[src/rtl/vga_fb_arbiter.sv]
// vga_fb_arbiter
// ----------------------------------------------------------------------------
// Shares the single-port framebuffer RAM between the display pixel fetch and
// a pixel writer (drawing engine, CPU bridge, ...). During the horizontal
// fetch window of a visible line the display owns the RAM every cycle. Outside
// that window a waiting writer is served one pixel per cycle with a
// request/acknowledge handshake. Fetched pixels come back one cycle later and
// are presented, registered-strobe qualified, to the colour output stage.
//
// Ports
//   CLK          pixel clock, rising edge
//   RST_N        asynchronous active-low reset
//   HCOUNT       horizontal counter, 0..799
//   V_ACTIVE     current line is a visible line
//   FRAME_START  one-cycle pulse at start of frame, restarts the read address
//   WR_REQ       writer requests one pixel write
//   WR_ADDR      write address, held while WR_REQ=1 and WR_ACK=0
//   WR_DATA      write data, same hold rule
//   WR_ACK       one-cycle pulse: the write is performed this cycle
//   MEM_ADDR     RAM address
//   MEM_WDATA    RAM write data
//   MEM_WE       RAM write enable
//   MEM_RDATA    RAM read data, valid one cycle after the address
//   PIX_DATA     pixel to display, 0 when PIX_VALID=0
//   PIX_VALID    PIX_DATA holds a fetched pixel
// ----------------------------------------------------------------------------
`timescale 1ns/1ps

module vga_fb_arbiter #(
    parameter int ADDR_W      = 19,
    parameter int DATA_W      = 8,
    parameter int PIXELS      = 307200,
    parameter int FETCH_START = 143,
    parameter int FETCH_LEN   = 640
) (
    input  logic              CLK,
    input  logic              RST_N,
    input  logic [9:0]        HCOUNT,
    input  logic              V_ACTIVE,
    input  logic              FRAME_START,
    input  logic              WR_REQ,
    input  logic [ADDR_W-1:0] WR_ADDR,
    input  logic [DATA_W-1:0] WR_DATA,
    output logic              WR_ACK,
    output logic [ADDR_W-1:0] MEM_ADDR,
    output logic [DATA_W-1:0] MEM_WDATA,
    output logic              MEM_WE,
    input  logic [DATA_W-1:0] MEM_RDATA,
    output logic [DATA_W-1:0] PIX_DATA,
    output logic              PIX_VALID
);

    localparam logic [9:0]        WIN_FIRST = 10'(FETCH_START);
    localparam logic [9:0]        WIN_LAST  = 10'(FETCH_START + FETCH_LEN - 1);
    localparam logic [ADDR_W-1:0] LAST_ADDR = ADDR_W'(PIXELS - 1);

    typedef enum logic [1:0] {
        IDLE,
        WRITE,
        FETCH,
        FLUSH
    } state_t;

    // state_now is the owner of the RAM in the current cycle; it is decided
    // combinationally so a write can be granted in the very cycle WR_REQ rises.
    // state_reg remembers last cycle's owner for sequencing (FETCH -> FLUSH).
    state_t            state_now;
    state_t            state_reg;

    logic              in_window;
    logic              fetch_en;
    logic [ADDR_W-1:0] rd_addr;
    logic [ADDR_W-1:0] fetch_addr;
    logic              pix_valid_q;

    assign in_window = V_ACTIVE && (HCOUNT >= WIN_FIRST) && (HCOUNT <= WIN_LAST);

    // FRAME_START overrides the running address, even for a fetch in the
    // same cycle, so the first pixel of a frame always comes from address 0.
    assign fetch_addr = FRAME_START ? '0 : rd_addr;

    // State register: only records who owned the RAM last cycle.
    always_ff @(posedge CLK or negedge RST_N) begin
        if (!RST_N) begin
            state_reg <= IDLE;
        end else begin
            state_reg <= state_now;
        end
    end

    // Ownership decision and RAM outputs for the current cycle. The display
    // always wins inside the window; a competing writer simply keeps WR_REQ
    // high and is served on the first cycle outside it. While RST_N is low
    // everything is forced idle so the outputs clear without waiting a clock.
    always_comb begin
        state_now = IDLE;
        WR_ACK    = 1'b0;
        MEM_WE    = 1'b0;
        MEM_ADDR  = '0;
        MEM_WDATA = '0;
        fetch_en  = 1'b0;

        if (!RST_N) begin
            state_now = IDLE;
        end else if (in_window) begin
            state_now = FETCH;
        end else if (WR_REQ) begin
            state_now = WRITE;
        end else if (state_reg == FETCH) begin
            state_now = FLUSH;
        end else begin
            state_now = IDLE;
        end

        case (state_now)
            WRITE: begin
                WR_ACK    = 1'b1;
                MEM_WE    = 1'b1;
                MEM_ADDR  = WR_ADDR;
                MEM_WDATA = WR_DATA;
            end
            FETCH: begin
                fetch_en = 1'b1;
                MEM_ADDR = fetch_addr;
            end
            default: begin
            end
        endcase
    end

    // Display read address: advances once per fetch, wraps at the end of the
    // frame buffer and restarts on FRAME_START. It holds on blanking lines.
    always_ff @(posedge CLK or negedge RST_N) begin
        if (!RST_N) begin
            rd_addr <= '0;
        end else if (fetch_en) begin
            rd_addr <= (fetch_addr == LAST_ADDR) ? '0 : fetch_addr + ADDR_W'(1);
        end else if (FRAME_START) begin
            rd_addr <= '0;
        end
    end

    // RAM read data arrives one cycle after the address, so the fetch strobe
    // is delayed by one register to mark it. The cycle after the last fetch
    // (FLUSH, or a write) is where the final pixel of the line is shown.
    always_ff @(posedge CLK or negedge RST_N) begin
        if (!RST_N) begin
            pix_valid_q <= 1'b0;
        end else begin
            pix_valid_q <= fetch_en;
        end
    end

    assign PIX_VALID = pix_valid_q;
    assign PIX_DATA  = pix_valid_q ? MEM_RDATA : '0;

endmodule
[config.mk]
export PLATFORM = ihp-sg13g2
export DESIGN_NAME = vga_fb_arbiter
export DESIGN_NICKNAME = d
export VERILOG_FILES = /design/src/rtl/vga_fb_arbiter.sv
export SDC_FILE = /design/constraint.sdc
export NUM_CORES = 1
export LEC_CHECK = 0
export BUFFER_PORTS_ARGS = -buffer_cell sg13g2_buf_2
export CORE_MARGIN = 20
export CORE_UTILIZATION = 44
export CTS_CLUSTER_SIZE = 8
export DETAILED_ROUTE_END_ITERATION = 10
export HOLD_SLACK_MARGIN = 0.05
export MAX_ROUTING_LAYER = Metal4
export PLACE_DENSITY = 0.79
export SYNTH_ARGS = -nofsm -noshare
export SYNTH_HDL_FRONTEND = slang
export SYNTH_SLANG_ARGS = --single-unit
[constraint.sdc]
create_clock -name CLK -period 1.2 [get_ports CLK]
set_clock_uncertainty 0.05 [all_clocks]
set_input_delay 0.18 -clock CLK [delete_from_list [all_inputs] [get_ports CLK]]
set_output_delay 0.18 -clock CLK [all_outputs]
set_load 0.05 [all_outputs]
==> results of run 1 <==
stage by stage:
| stage | setup TNS, ns | worst slack, ns | std cells | power (uW) |
|---|---|---|---|---|
| 5_1_grt | -14.31 | -0.431 | 377 | 1750 |
| 2_1_floorplan | -6.51 | -0.340 | 226 | 1140 |
| 3_5_place_dp | -12.80 | -0.371 | 358 | 1280 |
| 6_report | -10.98 | -0.370 | 377 | 1690 |
| 4_1_cts | -9.75 | -0.325 | 375 | 1680 |
| 3_3_place_gp | -11.64 | -0.356 | 358 | 1270 |
kinds of logic (layout without fill, tap and decap cells):
group | after synthesis | after routing | synth area share [%]
xor+xnor | 4 | 4 | 1.88
compound gates | 37 | 37 | 12.4
buf+inv | 27 | 178 | 8.30
mux | 11 | 11 | 6.53
flops | 20 | 20 | 31.8
simple gates | 127 | 127 | 39.1
final cells by class:
cell class	instances	area share [%]
Sequential cell	20	19.0
Timing Repair Buffer	161	39.8
Inverter	12	1.27
Multi-Input combinational cell	179	38.5
Clock buffer	5	1.41
per-layer routing:
metal | vias up | global-route usage, % | wire (microns)
Metal5 | - | - | 0
Metal4 | 0 | 0 | 632
Metal3 | 86 | 11.4 | 3840
Metal2 | 999 | 25.4 | 5540
Metal1 | 1092 | - | -
worst min path at each step:
| stage | startpoint | to | slack, ns | depth (start not counted) |
|---|---|---|---|---|
| 3_5_place_dp | rd_addr[12]$_DFF_PN0_ | rd_addr[13]$_DFF_PN0_ | 0.29 | 2 |
| 5_1_grt | rd_addr[12]$_DFF_PN0_ | rd_addr[13]$_DFF_PN0_ | 0.31 | 2 |
| 3_3_place_gp | rd_addr[8]$_DFF_PN0_ | rd_addr[9]$_DFF_PN0_ | 0.28 | 2 |
| 6_report | rd_addr[12]$_DFF_PN0_ | rd_addr[13]$_DFF_PN0_ | 0.30 | 2 |
| 2_1_floorplan | RST_N | PIX_VALID$_DFF_PN0_ | 0.23 | 0 |
| 4_1_cts | rd_addr[12]$_DFF_PN0_ | rd_addr[13]$_DFF_PN0_ | 0.30 | 2 |
sequential cells by signal, summed over array words and instances, names as in the netlist:
register	count
PIX_VALID	1
rd_addr	19
worst max-delay path: stages:
cell and delay, ns:
buf_8 0.05, nand4_1 0.14, a21o_1 0.17, a221oi_1 0.18, buf_2 0.15, buf_4 0.11, mux2_2 0.19, nor2_2 0.08
buf_8 0.10
where the power goes:
group,switching (uW),total [uW],internal [uW]
combinational,227,475,248
sequential,3.47,913,909
clock,153,307,153
total,383,1690,1310
timing repair:
item,CTS,global route
setup endpoints to repair,42,47
resized for setup,81,5
cloned,0,0
hold buffers,0,0
setup buffers,12,6
hold endpoints to repair,0,0
pin swaps,16,16
Yosys cell counts (2+ instances only):
cell type	count
nor4_1	3
nand2_1	18
nor3_1	4
nand2b_1	12
dfrbpq_1	20
o21ai_1	5
nor2b_1	4
and3_1	4
nand3_1	12
nor2_1	17
a221oi_1	2
a21o_1	10
mux2_1	10
buf_1	8
and2_1	23
or4_1	2
buf_8	4
nand3b_1	17
a21oi_1	20
xnor2_1	4
nand4_1	7
inv_1	12
buf_4	2
or2_1	2
layout by cell type, fill, tap and decap left out, drive strengths merged:
master / count
a21oi: 20
nand3: 12
buf: 166
nor4: 3
dfrbpq: 20
inv: 12
and2: 23
a21o: 10
and3: 4
nor2: 17
nand3b: 17
nor2b: 5
o21ai: 5
a221oi: 2
nand4: 7
mux2: 11
nand2: 18
xnor2: 4
nor3: 5
or4: 2
nand2b: 12
or2: 2
==> results by group, run 1 <==
Clocking
  • H-tree level count: 2
  • Clk pin slew, worst setup/hold paths: 0.04 ns
  • Clock Latency Late Sink: 0.19 ns
  • Clock root cell: buf_4
  • Clk sinks: 20
  • Deepest clock path buffer count: 2
  • CTS tree: built
  • CTS Buf Count: 5

Setup path
  • Max FO, Critical Path: 5
  • RR Endpoint: rd_addr[15]$_DFF_PN0_
  • Reg-to-reg slack, setup: -0.13 ns
  • Critical Path End: MEM_ADDR[18]
  • Reg2reg start: rd_addr[1]$_DFF_PN0_
  • Critical path capture point type: output port
  • R2R cell count: 7
  • Crit path kind: primary input to output port
  • Worst setup SP type: primary input
  • CP arrival: 1.34 ns
  • Crit path launch: HCOUNT[1]
  • Req. time, crit path: 0.97 ns

Synthesis
  • Leading area contributor after synthesis: dfrbpq_1
  • Cells after Synth: 226
  • Synth Register Bits: 20
  • Synth Flop Type: dfrbpq_1
  • Syn_area_per_cell: 13.6 sq um
  • Syn_nets: 276
  • Mapped Area: 3080 sq um
  • Top cell type's share of synthesized area: 31.8%
  • Register area share after synthesis: 31.8%
  • Yosys warnings: 1
  • Top post-synthesis cells by area: dfrbpq_1, nand3b_1, and2_1
  • Post-synth cell types: 28

Global route
  • Antenna violations before repair: 0
  • First-pass GRT wire length: 15200 microns
  • Overflow after GRT: 0
  • Vias in the first global route: 2104
  • Largest net degree at the start of global routing: 9
  • Overall routing resource usage: 12.2%

Floorplanning
  • # IOs: 88
  • Die Y: 124 microns
  • Core outline area: 6630 sq um
  • Well Taps: 0
  • Starting Density: 46.5%
  • Rows: 21
  • Die area: 15300 sq um
  • Die W: 124 microns

Detailed routing
  • Vias per inst: 5.77
  • DRC violation count after routing: 0
  • Post-Route WL: 10000 microns
  • Initial detailed-routing violation count: 186
  • Routed vias: 2177
  • Pre-Repair DR Iteration Count: 4
  • Final ANT Viol Nets: 0
  • Wirelength per Cell: 26.6 microns

Final layout
  • Multi-input gate area: 1980 sq um
  • Fill cell count: 263
  • Fin util: 77.8%
  • Register Area: 982 sq um
  • Design area: 5160 sq um
  • Share of post-route cells with drive strength above 1: 40.3%
  • Layout area overhead: 67.3%
  • Nets: 429
  • Diode count: 0

STA
  • RSZ-0062 raised after global routing: true
  • Fin crit period: 1.57 ns
  • Measured slew at the worst slew-check pin: 0.243 ns
  • Max-fanout violation count: 0
  • Fmax: 0.637 GHz
  • Period utilisation layout: 131%
  • Final Hold Fails: 0
  • Relative slew slack: 90.3%
  • Final setup fails: 43
  • PnR worst setup slack: -0.370 ns
  • Max Slew Vio Count: 0
  • Hold_ws: 0.304 ns

Place
  • Port bufs: 87
  • Final GP Congestion: 0.735
  • Placed cell areas: 4320 sq um
  • Detail Placement HPWL: 7200 microns

Outcome
  • Status: finished, violations left
  • Failing checks: setup timing

Pwr
  • Lkg Pwr: 0.152 uW
  • Power per cell area: 329 nW/um^2
  • VDD IR max: 4080 uV

Hold path
  • Hold crit path type: register to register

Job
  • Max-cap violations: 0
(Power assumes the default switching activity.)
==> inputs of run 2 (changes only) <==
==> constraint.sdc (replaced) <==
create_clock -name CLK -period 1.2 [get_ports CLK]
set_clock_uncertainty 0.05 [all_clocks]
set_input_delay 0.24 -clock CLK [delete_from_list [all_inputs] [get_ports CLK]]
set_output_delay 0.24 -clock CLK [all_outputs]
set_load 0.05 [all_outputs]
==> run 2 against run 1 <==
Net effect: the flow still finishes with violations (setup timing); total power up 3.8%; cell count rose by 5.0%; design area rose by 6.8%; non-clock buffer count grew 19; largest cell class unchanged.
==> results by group, run 2 (synthesis results as in run 1) <==
Outcome
  • Status: finished, violations left
  • Failing checks: setup timing

Final layout
  • Number of flip-flops in the largest register: 19
  • Fill cell count: 232
  • Diode count: 0
  • Commonest non-fill, non-tap cell in the layout: buf_2
  • Most frequent cells in the layout: buf_2, buf_1, buf_8
  • Nets: 448
  • Register Area: 983 sq um
  • Design area: 5500 sq um
  • Layout area overhead: 78.6%
  • Share of post-route cells with drive strength above 1: 41.4%
  • Multi-input gate area: 2000 sq um
  • Top reg by flops: rd_addr

Clocking
  • Clock Latency Late Sink: 0.19 ns
  • Post-cts hold buffer count: 0
  • Clock root cell: buf_4
  • CTS Buf Count: 5
  • Clk pin slew, worst setup/hold paths: 0.04 ns
  • CTS tree: built
  • Deepest clock path buffer count: 2
  • Clk sinks: 20
  • H-tree level count: 2

Setup path
  • CP most frequent cell: buf_8
  • Critical path capture point type: output port
  • Worst Path Buf+Inv: 4
  • Max FO, Critical Path: 6
  • CP max stage cell: a221oi_1
  • Worst setup SP type: primary input
  • Crit path kind: primary input to output port
  • CP delay by family, top: buffers and inverters
  • Crit path cell chain: buf_16, nand4_1, a21o_1, a221oi_1, buf_4, buf_8, mux2_1, nor2_2, buf_8
  • Slowest Stage Delay on Critical Path: 0.21 ns
  • Req. time, crit path: 0.91 ns
  • CP arrival: 1.44 ns

Detailed routing
  • Vias per inst: 6.14
  • Pre-Repair DR Iteration Count: 4
  • Post-Route WL: 11600 microns
  • Wirelength per Cell: 29.4 microns
  • Final ANT Viol Nets: 0
  • Initial detailed-routing violation count: 196
  • DRC violation count after routing: 0
  • Routed vias: 2430

Place
  • Final GP Congestion: 0.715
  • Port bufs: 87
  • Placed cell areas: 4450 sq um
  • Detail Placement HPWL: 7460 microns

Floorplanning
  • # IOs: 88
  • Die Y: 124 microns
  • Rows: 21
  • Die area: 15300 sq um
  • Core outline area: 6630 sq um
  • Starting Density: 46.5%
  • Well Taps: 0
  • Die W: 124 microns

Global route
  • Overall routing resource usage: 12.7%
  • First-pass GRT wire length: 15700 microns
  • Overflow after GRT: 0
  • Antenna violations before repair: 0
  • Largest net degree at the start of global routing: 9
  • Vias in the first global route: 2291

STA
  • Final Hold Fails: 0
  • RSZ-0062 raised after global routing: true
  • Setup TNS: -14.73 ns
  • Period utilisation layout: 144%
  • Fin crit period: 1.73 ns
  • Fmax: 0.578 GHz
  • Max Slew Vio Count: 0
  • Max-fanout violation count: 0
  • Final setup fails: 48
  • PnR worst setup slack: -0.529 ns
  • Measured slew at the worst slew-check pin: 0.226 ns
  • Relative slew slack: 91.0%

Hold path
  • Hold crit path type: register to register

Job
  • Max-cap violations: 0

Pwr
  • VDD IR max: 4840 uV
  • Power per cell area: 319 nW/um^2
  • Lkg Pwr: 0.140 uW
==> run 2: cell types whose count changed in the layout (fill, tap and decap cells not counted) <==
cell and delta:
buf_1 +12, buf_16 +1, nand2_1 -2, dfrbpq_1 -1
nor3_2 +1, dfrbpq_2 +1, a21oi_1 -1, buf_8 +10
nor3_1 -1, nand2_2 +2, buf_4 -1, buf_2 -3
a21oi_2 +1
==> run 2: where the power goes <==
part           switching, uW  internal [uW]
registers               3.28            909
logic                    248            286
clock network            159            153
total                    410           1350
==> run 2: final timing paths <==
path	depth (start not counted)	to	slack [ns]	start
max	9	MEM_ADDR[8]	-0.53	HCOUNT[1]
min	2	rd_addr[9]$_DFF_PN0_	0.31	rd_addr[8]$_DFF_PN0_
max reg2reg	8	rd_addr[15]$_DFF_PN0_	-0.15	rd_addr[2]$_DFF_PN0_
min reg2reg	2	rd_addr[9]$_DFF_PN0_	0.31	rd_addr[8]$_DFF_PN0_
max in group asynchronous	4	rd_addr[4]$_DFF_PN0_	0.19	RST_N
min in group asynchronous	2	rd_addr[8]$_DFF_PN0_	0.35	RST_N
==> run 2: tightest hold or removal path, delay by kind of cell (launching register included) <==
family	cells	cell delay (ns)
AO/OA/AOI/OAI	1	0.05
flip-flops	1	0.22
AND/OR/NAND/NOR	1	0.06
==> run 2: metrics by stage <==
step / std cells / utilization, % / power, uW / hold WS [ns] / worst slack, ns
finish: 396 / 83.0 / 1760 / 0.313 / -0.529
global route: 396 / 83.0 / 1810 / 0.322 / -0.564
CTS: 390 / 79.4 / 1710 / 0.303 / -0.454
detailed placement: 376 / 67.1 / 1290 / 0.291 / -0.560
global placement: 376 / 67.1 / 1280 / 0.284 / -0.466
floorplan: 226 / - / 1140 / 0.259 / -0.460
==> run 2: layer usage <==
metal	up-vias	GRT usage (%)	part of all wire [%]	wire, microns
Metal5	-	-	0	0
Metal4	0	1.37	10	1170
Metal3	165	12.2	37	4260
Metal2	1129	24.7	53	6210
Metal1	1136	-	-	-
==> run 2: cell type report <==
cell class              instances  area share [%]
repair buffers                180            43.2
inverters                      12            1.19
clock buffers                   5            1.32
flip-flops and latches         20            17.9
multi-input cells             179            36.4
==> run 2: what timing repair did <==
action	in CTS	in global routing
setup endpoints to repair	48	48
pin swaps	31	20
setup buffers	9	8
cloned	0	0
gates resized for setup	85	26
hold endpoints to repair	0	0
